==> src/rtl/uart_tx_buf_if.sv <==
// Byte-stream port bundle for uart_tx_buf: upstream write strobe/data plus serial line and FIFO status.
// The master drives bytes in; the slave (the transmitter) reports the line and the buffer state.
interface uart_tx_buf_if #(
    parameter int FIFO_AW = 4
);
    logic               wr;
    logic [7:0]         din;
    logic               txd;
    logic               busy;
    logic               full;
    logic               overflow;
    logic [FIFO_AW:0]   fifo_cnt;

    modport master (
        output wr, din,
        input  txd, busy, full, overflow, fifo_cnt
    );

    modport slave (
        input  wr, din,
        output txd, busy, full, overflow, fifo_cnt
    );
endinterface

==> src/rtl/uart_tx_buf.sv <==
// Buffered 8N1 UART transmitter: first start bit one clock after an idle write; writes into a full FIFO are dropped (sticky overflow).
// Optional UART_CRLF_EN: a 0x0D frame is followed by a generated 0x0A frame that takes no FIFO entry.
module uart_tx_buf #(
    parameter int BAUD_DIV = 104,
    parameter int FIFO_AW  = 4
) (
    input  logic          clk,
    input  logic          rst,
    uart_tx_buf_if.slave  bus
);
    localparam int               DEPTH     = 1 << FIFO_AW;
    localparam int               BW        = $clog2(BAUD_DIV);
    localparam logic [FIFO_AW:0] DEPTH_C   = (FIFO_AW + 1)'(DEPTH);
    localparam logic [BW-1:0]    BAUD_LAST = BW'(BAUD_DIV - 1);

    typedef enum logic [1:0] {IDLE, START, DATA, STOP} state_t;

    state_t             state, state_nxt;
    logic [BW-1:0]      baud, baud_nxt;
    logic [2:0]         bit_idx, bit_nxt;
    logic [7:0]         shift, shift_nxt;
    logic [FIFO_AW-1:0] rd_ptr, wr_ptr;
    logic [FIFO_AW:0]   cnt, cnt_nxt;
    logic [7:0]         mem [DEPTH];
    logic               txd_q, busy_q, full_q, ovf_q;
    logic               baud_end, not_empty, is_full, push, pop, load;
    logic [7:0]         head;
`ifdef UART_CRLF_EN
    logic               cr_q, cr_nxt;
`endif

    assign baud_end  = (baud == BAUD_LAST);
    assign not_empty = (cnt != '0);
    assign is_full   = (cnt == DEPTH_C);
    assign push      = bus.wr && !is_full;
    assign head      = mem[rd_ptr];

    always_comb begin
        state_nxt = state;
        baud_nxt  = baud_end ? '0 : baud + BW'(1);
        bit_nxt   = bit_idx;
        shift_nxt = shift;
        pop       = 1'b0;
        load      = 1'b0;
`ifdef UART_CRLF_EN
        cr_nxt    = cr_q;
`endif
        case (state)
            IDLE: begin
                baud_nxt = '0;
                if (not_empty) begin
                    load      = 1'b1;
                    state_nxt = START;
                end
            end
            START: begin
                if (baud_end) state_nxt = DATA;
            end
            DATA: begin
                if (baud_end) begin
                    shift_nxt = {1'b0, shift[7:1]};
                    bit_nxt   = bit_idx + 3'd1;
                    if (bit_idx == 3'd7) state_nxt = STOP;
                end
            end
            STOP: begin
                if (baud_end) begin
`ifdef UART_CRLF_EN
                    // The LF frame goes out before the FIFO is looked at again.
                    if (cr_q) begin
                        shift_nxt = 8'h0A;
                        bit_nxt   = 3'd0;
                        cr_nxt    = 1'b0;
                        state_nxt = START;
                    end else if (not_empty) begin
                        load      = 1'b1;
                        state_nxt = START;
                    end else begin
                        state_nxt = IDLE;
                    end
`else
                    if (not_empty) begin
                        load      = 1'b1;
                        state_nxt = START;
                    end else begin
                        state_nxt = IDLE;
                    end
`endif
                end
            end
            default: state_nxt = IDLE;
        endcase

        if (load) begin
            shift_nxt = head;
            pop       = 1'b1;
            bit_nxt   = 3'd0;
            baud_nxt  = '0;
`ifdef UART_CRLF_EN
            cr_nxt    = (head == 8'h0D);
`endif
        end

        case ({push, pop})
            2'b10:   cnt_nxt = cnt + 1'b1;
            2'b01:   cnt_nxt = cnt - 1'b1;
            default: cnt_nxt = cnt;
        endcase
    end

    // Outputs are registered from next-state so the line moves on the same edge as the FSM.
    always_ff @(posedge clk) begin
        if (!rst) begin
            state   <= IDLE;
            baud    <= '0;
            bit_idx <= 3'd0;
            shift   <= 8'h00;
            rd_ptr  <= '0;
            wr_ptr  <= '0;
            cnt     <= '0;
            txd_q   <= 1'b1;
            busy_q  <= 1'b0;
            full_q  <= 1'b0;
            ovf_q   <= 1'b0;
`ifdef UART_CRLF_EN
            cr_q    <= 1'b0;
`endif
        end else begin
            state   <= state_nxt;
            baud    <= baud_nxt;
            bit_idx <= bit_nxt;
            shift   <= shift_nxt;
            cnt     <= cnt_nxt;
            if (push) wr_ptr <= wr_ptr + 1'b1;
            if (pop)  rd_ptr <= rd_ptr + 1'b1;
            txd_q   <= (state_nxt == START) ? 1'b0 :
                       (state_nxt == DATA)  ? shift_nxt[0] : 1'b1;
            busy_q  <= (state_nxt != IDLE) || (cnt_nxt != '0);
            full_q  <= (cnt_nxt == DEPTH_C);
            ovf_q   <= ovf_q || (bus.wr && is_full);
`ifdef UART_CRLF_EN
            cr_q    <= cr_nxt;
`endif
        end
    end

    always_ff @(posedge clk) begin
        if (push) mem[wr_ptr] <= bus.din;
    end

    assign bus.txd      = txd_q;
    assign bus.busy     = busy_q;
    assign bus.full     = full_q;
    assign bus.overflow = ovf_q;
    assign bus.fifo_cnt = cnt;
endmodule

==> src/flat_wrapper.sv <==
// flat-port wrapper written by rule: the top's interface ports become plain ports
module uart_tx_buf_flat 
#(
    parameter int BAUD_DIV = 104,
    parameter int FIFO_AW  = 4
)
  (clk, rst, bus_wr, bus_din, bus_txd, bus_busy, bus_full, bus_overflow, bus_fifo_cnt);
  uart_tx_buf_if #(.FIFO_AW(FIFO_AW)) bus_i ();
  input  logic clk;
  input  logic rst;
  input wire logic [$bits(bus_i.wr)-1:0] bus_wr;
  input wire logic [$bits(bus_i.din)-1:0] bus_din;
  output wire logic [$bits(bus_i.txd)-1:0] bus_txd;
  output wire logic [$bits(bus_i.busy)-1:0] bus_busy;
  output wire logic [$bits(bus_i.full)-1:0] bus_full;
  output wire logic [$bits(bus_i.overflow)-1:0] bus_overflow;
  output wire logic [$bits(bus_i.fifo_cnt)-1:0] bus_fifo_cnt;
  assign bus_i.wr = bus_wr;
  assign bus_i.din = bus_din;
  assign bus_txd = bus_i.txd;
  assign bus_busy = bus_i.busy;
  assign bus_full = bus_i.full;
  assign bus_overflow = bus_i.overflow;
  assign bus_fifo_cnt = bus_i.fifo_cnt;
  uart_tx_buf #(.BAUD_DIV(BAUD_DIV), .FIFO_AW(FIFO_AW)) u_core (.clk(clk), .rst(rst), .bus(bus_i));
endmodule
==> config.mk <==
export PLATFORM = asap7
export DESIGN_NAME = uart_tx_buf_flat
export DESIGN_NICKNAME = d
export VERILOG_FILES = /design/src/rtl/uart_tx_buf_if.sv /design/src/rtl/uart_tx_buf.sv /design/src/flat_wrapper.sv
export SDC_FILE = /design/constraint.sdc
export NUM_CORES = 1
export LEC_CHECK = 0
export ABC_AREA = 1
export BUFFER_PORTS_ARGS = -buffer_cell BUFx2_ASAP7_75t_R
export CELL_PAD_IN_SITES_DETAIL_PLACEMENT = 1
export CELL_PAD_IN_SITES_GLOBAL_PLACEMENT = 2
export CORE_ASPECT_RATIO = 1.25
export CORE_UTILIZATION = 30
export CORNER = WC
export DETAILED_ROUTE_END_ITERATION = 6
export GPL_ROUTABILITY_DRIVEN = 0
export PLACE_DENSITY_LB_ADDON = 0.1
export SETUP_SLACK_MARGIN = 40.0
export SYNTH_ARGS = -nofsm -noshare
export SYNTH_HDL_FRONTEND = slang
export SYNTH_SLANG_ARGS = --single-unit
==> constraint.sdc <==
# times in ps, capacitances in fF
create_clock -name clk -period 1600 [get_ports clk]
set_input_delay 240 -clock clk [delete_from_list [all_inputs] [get_ports clk]]
set_output_delay 240 -clock clk [all_outputs]
set_load 1 [all_outputs]
## Word level (Yosys, flattened, before mapping)

Memories as Yosys holds them, arrays and structs flattened. A register that Yosys moved wholly into a read port is not among the register bits.
Cells that the tools add are included.

| cells by class | value |
|---|---|
| add/subtract/negate cells | 6 |
| equal/unequal tests | 11 |
| muxes and demuxes | 21 |
| bitwise gates (word level) | 1 |
| reduce and logical (&&, ||, !) cells | 15 |

Operator list:

| operator | count |
|---|---|
| $mux 8 | 3 |
| $eq 5x5->1 const B | 2 |
| $mux 2 | 5 |
| $pmux 5 s2 | 1 |
| $reduce_bool 5->1 | 2 |
| $add 4x1->4 const B | 2 |
| $eq 2x2->1 const B | 4 |
| $mux 1 | 8 |
| $mux 4 | 2 |
| $pmux 2 s4 | 1 |
| $add 7x1->7 const B | 1 |
| $eq 7x7->1 const B | 1 |
| $eq 2x1->1 const B | 3 |
| $reduce_bool 2->1 | 3 |
| $add 5x1->5 const B | 1 |
| $sub 5x1->5 const B | 1 |
| $reduce_and 2->1 | 2 |
| $reduce_or 4->1 | 1 |
| $add 3x1->3 const B | 1 |
| $eq 3x3->1 const B | 1 |
| $logic_and 1x1->1 | 2 |
| $logic_not 2->1 | 1 |
| $logic_or 1x1->1 | 2 |
| $pmux 1 s2 | 1 |
| other kinds (3) | 3 |

| word-level totals | value |
|---|---|
| bits of input ports | 11 |
| bits in writable memories | 128 |
| memories kept | 1 |
| bits in registers | 37 |
| word-level logic and storage cells | 67 |
| output and inout port bits | 9 |

Memory list:

| name | depth | bits a word | rd ports | clocked after Yosys merged registers in | wr ports | line | RTL |
|---|---|---|---|---|---|---|---|
| u_core.mem | 16 | 8 | 1 | 1 | 1 | uart_tx_buf.sv:24 | `logic [7:0] mem [DEPTH];` |

## Longest topological paths before layout

Gate-level depths: netlist of the first run.

| depth | value |
|---|---|
| depth in word-level cells | 9 |
| depth in mapped cells | 15 |
| gate-level depth less buffers | 14 |

## Worst setup path after synthesis of the first run

Ideal clock, no wire load.

| timing | value |
|---|---|
| path kind | input to register |
| start | input port bus_wr |
| end | register u_core.busy_q, in the netlist u_core.bus.busy |
| stages on the path | 12 |
| slack | 979.5 ps |
| path buffers | 0 |
| required time | 1570.2 ps |
| arrival | 590.7 ps |
| cell sequence | INVx1 -> AOI21x1 -> NOR2x2 -> FAx1 -> XOR2x2 -> INVx1 -> NAND2x1 -> NAND2x1 -> NAND2x1 -> NAND3x1 -> OAI21x1 -> NAND2x1 |

| on the way | value |
|---|---|
| cells in the longest elaborated chain, start to end | 5 |
| elaborated cells between the ends (all ways) | 6 |
| classes of those cells | eq/ne: 2; mux: 1; reduce/logical: 3 |

Ends and longest elaborated chain:

| what | line | RTL |
|---|---|---|
| start, declared | flat_wrapper.sv:11 | `input wire logic [$bits(bus_i.wr)-1:0] bus_wr;` |
| $logic_and 1x1->1 * | uart_tx_buf.sv:35 | `assign push = bus.wr && !is_full;` |
| $eq 2x1->1 or $eq 2x2->1 (tied branches) | uart_tx_buf.sv:104 | `case ({push, pop})` |
| $pmux 5 s2 * | uart_tx_buf.sv:104 |  |
| $reduce_bool 5->1 * | uart_tx_buf.sv:138 | `busy_q <= (state_nxt != IDLE) \|\| (cnt_nxt != '0);` |
| $logic_or 1x1->1 * | uart_tx_buf.sv:138 |  |
| end signal, assigned | uart_tx_buf.sv:138 |  |
| end, declared | uart_tx_buf.sv:25 | `logic txd_q, busy_q, full_q, ovf_q;` |

Mark *: on every way between the ends. The rest lies on a longest branch, timed or not.
A chain may end at the register's enable or synchronous reset.

## Worst setup path after layout of the first run

| timing | value |
|---|---|
| start | register u_core.baud[0] |
| end | register u_core.busy_q, in the netlist u_core.bus.busy |

| on the way | value |
|---|---|
| cells in the longest elaborated chain, start to end | 8 |
| elaborated cells between the ends (all ways) | 14 |
| classes of those cells | eq/ne: 3; mux: 8; reduce/logical: 3 |

Ends and longest elaborated chain:

| what | line | RTL |
|---|---|---|
| start, declared | uart_tx_buf.sv:19 | `logic [BW-1:0] baud, baud_nxt;` |
| start signal, assigned | uart_tx_buf.sv:130 | `baud <= baud_nxt;` |
| $eq 7x7->1 * | uart_tx_buf.sv:32 | `assign baud_end = (baud == BAUD_LAST);` |
| $mux 1 | uart_tx_buf.sv:67 | `if (baud_end) begin` |
| $pmux 1 s2 | uart_tx_buf.sv:48 | `case (state)` |
| $mux 1 | uart_tx_buf.sv:94 | `if (load) begin` |
| $eq 2x1->1 or $eq 2x2->1 (tied branches) | uart_tx_buf.sv:104 |  |
| $pmux 5 s2 | uart_tx_buf.sv:104 |  |
| $reduce_bool 5->1 | uart_tx_buf.sv:138 |  |
| $logic_or 1x1->1 * | uart_tx_buf.sv:138 |  |

Marks and branches as above.

==> out/metrics.yaml, run 1 <==
outcome: "finished clean"
synth.yosys.seq_area_share: 0.415
post-synth-top-count-cell: "NAND2x1"
post-place-ws_ps: 909
fin_skew_ps: 8.99
grt_max_degree: 33
cap_violations: 0
cts_root_buf: "BUFx8"
synth_warnings: 1
vdd_drop_max_mv: 0.854
cts_tree: "done"
wl_m2_um: 1180
setup_tns_ps: 0
rrSetupSlack_ps: 934
final_area_um2: 125
drive_gt1_frac: 0.253
cts_max_path_buffers: 2
ys_types: 24
first_global_vias: 7227
wl_m3_um: 1430
grt_overflow: 0
grt_pass1_wl_um: 4160
avgSynthCellArea_um2: 0.132
cts_made_buffers: 17
viasPerCell: 7.04
rsz0062_at_grt: "no"
maxSlewHeadroom: 0.180
synth_commonest_cells: "NAND2x1 (172), DFFHQNx1 (169), AO21x1 (140)"
wl_per_cell_um: 2.59
grt_usage: 0.0713
antenna_cells: 0
finalSetupViolCount: 0
path_cells: "NOR2x1 > NAND2x1 > OAI21x1 > NAND2x2 > NOR2x2 > FAx1 > XOR2x2 > INVx1 > NAND2x1 > NAND2x1 > NAND2x1 > NAND3x1 > OAI21x1 > NAND2x1"
finalWirelength_um: 2730
crit_start: "u_core.baud[0]$_SDFF_PP0_"
reg2reg_to: "u_core.bus.busy$_SDFF_PN0_"
synthFlopType: "DFFHQNx1"
critPathCapture: "u_core.bus.busy$_SDFF_PN0_"
die_w_um: 19.8
yosysTopAreaCell: "DFFHQNx1"
crit_path_start_kind: "flip-flop"
netlist_instances: 903
routed-wl-m4_um: 83
power_uw: 401
hpwlAfterDp_um: 1820
fin_ws_ps: 934
hold_violations: 0
synthesis.nets: 915
syn-cell-area_um2: 119
synth-seq-cells: 169
max_stage_delay_ps: 92
required_ps: 1688
placed_area_um2: 117
fin_nets: 892
area.growth.synth_to_final_pct: 5.20
dr.max_layer_used: "M5"
clock-sinks: 169
io_pins: 20
clkSlewWorstSetupHoldPaths_ps: 19
synthTopCellsByArea: "DFFHQNx1 (41%), NAND2x1 (13%), OA21x2 (12%), AO21x1 (10%), AOI21x1 (3.5%)"
period_share: 0.416
std_cell_rows: 82
cp.buffers_inverters: 1
postCtsSetupBuffers: 0
path_max_fanout: 14
p_leak_uw: 1.55
initial_utilization: 0.302
cpLargestDelayFamily: "simple AND/OR/NAND/NOR gates"
fp.dieArea_um2: 480
drt_iter0_markers: 100
die_h_um: 24.2
io_buffers: 19
cts-resized-gates: 0
cp.depth: 14
nFillCells: 2089
reg2regPathDepth: 14
dr.pass1.iters: 3
cpMostUsedCell: "NAND2x1"
yosysTopAreaCellShare: 0.415
holdBufCountCts: 0
arrival_ps: 754
cp-end-kind: "flip-flop"
period_minus_slack_ps: 666
antenna_left: 0
tightest_slew_ps: 262
async_flop_share: 0
crit_type: "reg -> reg"
core_um2: 393
reg2reg_from: "u_core.baud[0]$_SDFF_PP0_"
drcViolationCount: 0
vias: 7440
p_per_area_mw_per_mm2: 3210
hold_path.class: "reg -> reg"
cts_max_level: 4
clkLatencyLatePin_ps: 115
finalMaxSlewViolations: 0
slowest_stage: "DFFHQNx1"
holdPathStages: 2
max_freq_mhz: 1500
worst min-delay path: stages (launching register included):
cell and delay (ps):
DFFHQNx1 77, NAND2x1 16, OA21x2 24
area by class of cell:
cell class	instances	area [um2]	share of cell area
well taps	164	4.78	0.0383
multi-input cells	621	59.4	0.475
clock buffers	26	7.09	0.0567
inverters	46	2.07	0.0166
clock inverters	6	0.539	0.00432
flip-flops and latches	169	49.3	0.395
repair buffers	25	1.82	0.0146
state kept, by name, summed over array words and instances, names as in the netlist, named ones only:
name                 count
u_core.wr_ptr            4
u_core.bus.overflow      1
u_core.bus.busy          1
u_core.bit_idx           3
u_core.bus.fifo_cnt      5
u_core.state             2
u_core.mem             128
u_core.shift             8
u_core.rd_ptr            4
u_core.bus.txd           1
u_core.bus.full          1
u_core.baud              7
kinds of logic after synthesis:
kind of cell / count (synthesis) / share of synthesized area
buf+inv: 113 / 0.0854
flops: 169 / 0.415
xor+xnor: 2 / 0.00270
fa+ha+maj: 1 / 0.00172
compound gates: 338 / 0.281
simple gates: 280 / 0.215
metal layers:
layer | GRT usage | vias to the layer above
M7 | 0 | -
M6 | 0 | 0
M5 | 0.0184 | 0
M4 | 0.0131 | 31
M3 | 0.154 | 189
M2 | 0.158 | 4253
M1 | - | 2967
through the flow:
stage	hold WS (ps)	instances	utilization
2_1_floorplan	93.2	903	-
3_3_place_gp	95.9	1025	0.298
3_5_place_dp	96.0	1025	0.298
4_1_cts	97.0	1057	0.318
5_1_grt	99.9	1057	0.318
6_report	96.4	1057	0.318
cell usage in the layout (no fill, tap or decap), drive strengths merged:
master  netlist  routed
NAND2       177     177
DFFHQN      169     169
AO21        140     140
OA21        139     139
INV          46      52
BUF          67      51
AOI21        36      36
OR3          33      33
AND3         27      27
OAI21        21      21
NOR2         21      21
AND2         14      14
NAND3         7       7
XOR2          2       2
AO22          2       2
NOR3          1       1
FA            1       1
power breakdown:
group          total (uW)  switching, uW  internal (uW)
clock                 117           42.3           74.9
combinational         137           71.4           65.0
sequential            147           15.2            131
total                 401            129            271
how the worst min path moves through the flow:
stage | start | to | slack [ps]
after floorplan | u_core.mem[11][2]$_DFFE_PP_ | u_core.mem[11][2]$_DFFE_PP_ | 93
after global placement | u_core.mem[15][4]$_DFFE_PP_ | u_core.mem[15][4]$_DFFE_PP_ | 96
after detailed placement | u_core.mem[15][1]$_DFFE_PP_ | u_core.mem[15][1]$_DFFE_PP_ | 96
after CTS | u_core.mem[15][1]$_DFFE_PP_ | u_core.mem[15][1]$_DFFE_PP_ | 97
after global routing | u_core.mem[11][0]$_DFFE_PP_ | u_core.mem[11][0]$_DFFE_PP_ | 100
final | u_core.mem[7][4]$_DFFE_PP_ | u_core.mem[7][4]$_DFFE_PP_ | 96
Power figures use the tool's default switching activity.
==> inputs of run 2 (changes only) <==
clock period = 590 ps   (was 1600 ps; I/O delays follow)
==> run 2 against run 1 <==
  * First-iteration DRC count down 15%
  * Total power rose to 2.7 times the previous value
  * Setup slack got worse by 890 ps
  * Via count grew 2.0%
  * Final area grew 1.7%
  * Largest cell class unchanged
==> out/metrics.yaml, run 2 (synthesis results as in run 1) <==
outcome: "finished clean"
switching_share: 0.332
cpMostUsedCell: "NAND2x1"
reg2reg_to: "u_core.bus.busy$_SDFF_PN0_"
setup_tns_ps: 0
dr.pass1.iters: 3
fin_skew_ps: 9.28
clkPwrFrac: 0.267
path_max_fanout: 5
period_share: 0.926
cts_max_path_buffers: 2
nFillCells: 2131
arrival_ps: 635
grt_usage: 0.0730
rsz0062_at_grt: "yes"
crit_type: "reg -> reg"
required_ps: 679
power_uw: 1070
regMostFlops: "u_core.mem"
pwr-share-comb: 0.373
cts_made_buffers: 17
p_int_uw: 716
grt_overflow: 0
initial_utilization: 0.302
reg2reg_from: "u_core.baud[0]$_SDFF_PP0_"
cp-end-kind: "flip-flop"
routed-wl-m4_um: 80
fp.dieArea_um2: 480
maxSlewHeadroom: 0.239
reg2regPathDepth: 14
fin_nets: 924
rrSetupSlack_ps: 44
area.growth.synth_to_final_pct: 6.98
post-place-ws_ps: 22.8
wl_m3_um: 1460
fin_ws_ps: 43.9
drt_iter0_markers: 85
holdPathStages: 3
cts_max_level: 4
p_leak_uw: 1.59
final_cell_mix: "NAND2x1 (170), DFFHQNx1 (167), AO21x1 (140), OA21x2 (139), BUFx2 (45)"
cpLargestDelayFamily: "simple AND/OR/NAND/NOR gates"
max_freq_mhz: 1830
min_from: "bus_wr"
first_global_vias: 7449
antenna_left: 0
cap_violations: 0
drcViolationCount: 0
die_w_um: 19.8
max_stage_delay_ps: 93
io_buffers: 19
wl_m2_um: 1180
grt_max_degree: 53
io_pins: 20
hpwlAfterDp_um: 1850
std_cell_rows: 82
finalSetupViolCount: 0
cts_tree: "done"
hold_violations: 0
crit_start: "u_core.baud[0]$_SDFF_PP0_"
cp.depth: 14
cp.buffers_inverters: 1
tightest_slew_ps: 244
clock-sinks: 169
largest_reg_flops: 128
path_cells: "NOR2x1 > NAND2x2 > OAI21x1 > NAND2x2 > NOR2x2 > FAx1 > XOR2x2 > INVx1 > NAND2x1 > NAND2x1 > NAND2x1 > NAND3x1 > OAI21x1 > NAND2x1"
clkLatencyLatePin_ps: 115
antenna_cells: 0
viasPerCell: 6.97
top_regs: "u_core.mem: 128 flops, u_core.shift: 8 flops, u_core.baud: 7 flops"
layout_commonest_cell: "NAND2x1"
finalMaxSlewViolations: 0
fin_util: 0.323
vias: 7588
hold_path.class: "in -> reg"
p_per_area_mw_per_mm2: 8450
drive_gt1_frac: 0.285
switchingPower_uw: 357
cts_root_buf: "BUFx8"
die_h_um: 24.2
seq_power_share: 0.360
period_minus_slack_ps: 546
slowest_stage: "DFFHQNx1"
clkSlewWorstSetupHoldPaths_ps: 20
grt_pass1_wl_um: 4240
vdd_drop_max_mv: 2.69
crit_path_start_kind: "flip-flop"
finalWirelength_um: 2780
critPathCapture: "u_core.bus.busy$_SDFF_PN0_"
wl_per_cell_um: 2.55
core_um2: 393
## run 2: changes by cell type in the layout (fill, tap and decap cells not counted), sizes merged
cell,delta
INV,+3
BUF,+29
## run 2: area by class of cell
type,count,area [um2],area share
Tap cell,164,4.78,0.0376
Inverter,46,2.07,0.0163
Multi-Input combinational cell,621,59.6,0.469
Sequential cell,169,49.3,0.388
Clock inverter,9,0.802,0.00631
Timing Repair Buffer,57,4.58,0.0360
Clock buffer,23,5.96,0.0469
## run 2: timing repair
item,4_1_cts,5_1_grt
gates resized for setup,3,9
pin swaps,0,5
setup buffers,1,7
hold buffers,0,0
endpoints found under the setup margin,12,53
## run 2: worst min path at each step
stage	slack [ps]	end
after floorplan	93	u_core.mem[11][2]$_DFFE_PP_
after global placement	96	u_core.mem[7][7]$_DFFE_PP_
after detailed placement	96	u_core.mem[7][0]$_DFFE_PP_
after CTS	42	u_core.bus.overflow$_SDFF_PN0_
after global routing	42	u_core.bus.overflow$_SDFF_PN0_
final	46	u_core.bus.overflow$_SDFF_PN0_
## run 2: per-layer routing
layer / up-vias / global-route usage / share of wire
M3: 158 / 0.156 / 0.53
M1: 3031 / - / -
M7: - / 0 / 0
M2: 4364 / 0.163 / 0.42
M6: 0 / 0 / 0
M4: 35 / 0.0134 / 0.029
M5: 0 / 0.0199 / 0.019
## run 2: tightest hold or removal path, cell delays in order
cell,delay [ps]
BUFx2,28
AND3x1,28
OA21x2,35
## run 2: stage by stage
stage | hold slack, ps | instances | area [um2]
2_1_floorplan | 93.2 | 903 | 119
3_3_place_gp | 95.7 | 1049 | 119
3_5_place_dp | 96.1 | 1049 | 119
4_1_cts | 42.1 | 1082 | 126
5_1_grt | 41.9 | 1089 | 127
6_report | 45.9 | 1089 | 127
## run 2: power groups by stage
| stage | sequential (uW) | combinational (uW) | clock, uW |
|---|---|---|---|
| after CTS | 387 | 398 | 292 |
| after global routing | 389 | 426 | 301 |
| after floorplan | 392 | 342 | 0 |
| final | 387 | 401 | 287 |
| after global placement | 395 | 393 | 0 |
| after detailed placement | 395 | 396 | 0 |
==> inputs of run 3 (changes only) <==
ABC_AREA = unset   (was 1)
==> run 3 against run 2 <==
  * Worst hold slack got worse by 4.5 ps
  * Routed wire length increased by 2.6%
  * Non-clock buffer count decreased by 3
  * Highest routed layer unchanged
  * Largest cell class unchanged
  * Area after synthesis decreased by 1.1%
  * Largest power group is now registers
  * Critical path type unchanged
  * Register-to-register slack about the same
==> out/metrics.yaml, run 3 <==
die_h_um: 24.1
hold_slack_ps: 41.4
largest_reg_flops: 128
synth_warnings: 1
hpwlAfterDp_um: 1880
antenna_cells: 0
synth-seq-cells: 169
fp.dieArea_um2: 475
switchingPower_uw: 317
synthesis.nets: 931
avgSynthCellArea_um2: 0.128
fin_nets: 940
regMostFlops: "u_core.mem"
maxSlewHeadroom: 0.203
reg2reg_to: "u_core.bus.full$_SDFF_PN0_"
finalSetupViolCount: 0
initial_utilization: 0.304
p_int_uw: 768
post-synth-top-count-cell: "DFFHQNx1"
cts_tree: "done"
post-place-ws_ps: 26.4
viasPerCell: 7.08
syn-cell-area_um2: 117
synth.yosys.seq_area_share: 0.420
cp.buffers_inverters: 1
fin_skew_ps: 9.67
io_pins: 20
finalWirelength_um: 2850
cts_max_path_buffers: 2
first_global_vias: 7528
drive_gt1_frac: 0.332
period_share: 0.923
critPathCapture: "u_core.bus.full$_SDFF_PN0_"
switching_share: 0.292
yosysTopAreaCell: "DFFHQNx1"
layout_commonest_cell: "DFFHQNx1"
yosysTopAreaCellShare: 0.420
outcome: "finished clean"
p_per_area_mw_per_mm2: 8430
synth_commonest_cells: "DFFHQNx1 (169), NAND2x1 (149), OA21x2 (100)"
dr.pass1.iters: 3
max_freq_mhz: 1840
seq_power_share: 0.355
path_max_fanout: 6
cpLargestDelayFamily: "simple AND/OR/NAND/NOR gates"
std_cell_rows: 81
synthTopCellsByArea: "DFFHQNx1 (42%), NAND2x1 (11%), OA21x2 (8.7%), OA211x2 (6.8%), AO21x1 (6.2%)"
vias: 7800
arrival_ps: 634
period_minus_slack_ps: 545
rrSetupSlack_ps: 45
clkSlewWorstSetupHoldPaths_ps: 20
final_cell_mix: "DFFHQNx1 (166), NAND2x1 (148), OA21x2 (100), INVx1 (93), AO21x1 (83)"
grt_overflow: 0
drcViolationCount: 0
hold_violations: 0
clock-sinks: 169
grt_usage: 0.0742
vdd_drop_max_mv: 2.47
clkPwrFrac: 0.308
io_buffers: 19
clkLatencyLatePin_ps: 116
ys_types: 43
antenna_left: 0
cp.depth: 9
reg2regPathDepth: 9
area.growth.synth_to_final_pct: 9.84
rsz0062_at_grt: "yes"
async_flop_share: 0
max_stage_delay_ps: 102
crit_type: "reg -> reg"
synthFlopType: "DFFHQNx1"
reg2reg_from: "u_core.baud[1]$_SDFF_PP0_"
fin_ws_ps: 45.2
nFillCells: 2089
crit_path_start_kind: "flip-flop"
pwr-share-comb: 0.337
cap_violations: 0
tightest_slew_ps: 255
netlist_instances: 919
cp-end-kind: "flip-flop"
top_regs: "u_core.mem: 128 flops, u_core.shift: 8 flops, u_core.baud: 7 flops"
holdBufCountCts: 0
slowest_stage: "DFFHQNx1"
p_leak_uw: 1.61
core_um2: 386
setup_tns_ps: 0
grt_pass1_wl_um: 4300
crit_start: "u_core.baud[1]$_SDFF_PP0_"
required_ps: 679
cts_root_buf: "BUFx8"
power_uw: 1090
cts_made_buffers: 17
hold_path.class: "in -> reg"
die_w_um: 19.7
cts_max_level: 4
path_cells: "NOR3x1 > AO31x2 > NAND3x2 > INVx4 > FAx1 > AND3x1 > AO32x1 > XNOR2x1 > AND5x1"
drt_iter0_markers: 174
finalMaxSlewViolations: 0
grt_max_degree: 67
wl_per_cell_um: 2.58
==> run 3: changes by cell type after synthesis, sizes merged, moves of 10 or more <==
cell and change:
OA21 -39, AOI21 -35, AO21 -57, AND3 +37, NAND2 -25, OA211 +68, XNOR2 +10, INV +49
OAI21 -17
==> run 3: cells by family after synthesis <==
group,count (synthesis),share of synthesized area
simple gates,307,0.237
compound gates,268,0.239
flops,169,0.420
buf+inv,159,0.0826
xor+xnor,15,0.0206
fa+ha+maj,1,0.00174
==> run 3: worst min-delay path by stage <==
| stage | startpoint | end | slack (ps) | cells after the start |
|---|---|---|---|---|
| 3_5_place_dp | u_core.mem[2][7]$_DFFE_PP_ | u_core.mem[2][7]$_DFFE_PP_ | 97 | 2 |
| 2_1_floorplan | u_core.mem[15][6]$_DFFE_PP_ | u_core.mem[15][6]$_DFFE_PP_ | 95 | 2 |
| 3_3_place_gp | u_core.mem[0][6]$_DFFE_PP_ | u_core.mem[0][6]$_DFFE_PP_ | 97 | 2 |
| 6_report | bus_wr | u_core.bus.overflow$_SDFF_PN0_ | 41 | 3 |
| 4_1_cts | bus_wr | u_core.bus.overflow$_SDFF_PN0_ | 37 | 3 |
| 5_1_grt | bus_wr | u_core.bus.overflow$_SDFF_PN0_ | 37 | 3 |
==> run 3: area by class of cell <==
cell class / count / area [um2] / share of cell area
Inverter: 95 / 4.21 / 0.0327
Sequential cell: 169 / 49.4 / 0.383
Clock inverter: 1 / 0.0729 / 0.000565
Tap cell: 162 / 4.72 / 0.0366
Clock buffer: 30 / 7.96 / 0.0617
Multi-Input combinational cell: 591 / 58.5 / 0.454
Timing Repair Buffer: 54 / 4.14 / 0.0321
==> run 3: per-stage QoR <==
stage	area (um2)	util	instances
final	129	0.334	1102
after global routing	129	0.334	1102
after CTS	129	0.333	1100
after detailed placement	120	0.312	1063
after global placement	120	0.312	1063
after floorplan	117	-	919
==> run 3: worst min-delay path: stages <==
cell    delay (ps)
BUFx2           28
AND4x1          26
OA21x2          34
==> run 3: timing repair <==
action,in CTS,in global routing
pin swaps,2,1
cloned,0,0
endpoints found under the setup margin,1,10
setup buffers,6,2
gates resized for setup,0,2
==> run 3: power groups by stage <==
stage | sequential (uW) | combinational, uW | clock [uW]
final | 386 | 366 | 335
after global routing | 389 | 387 | 349
after CTS | 386 | 370 | 340
after detailed placement | 395 | 365 | 0
after global placement | 395 | 364 | 0
after floorplan | 390 | 312 | 0
==> run 3: metal layers <==
layer | track usage | up-vias | wire length [um]
M5 | 0.0178 | 0 | 43
M2 | 0.164 | 4481 | 1210
M7 | 0 | - | 0
M6 | 0 | 0 | 0
M3 | 0.162 | 198 | 1510
M4 | 0.0134 | 26 | 86
M1 | - | 3095 | -
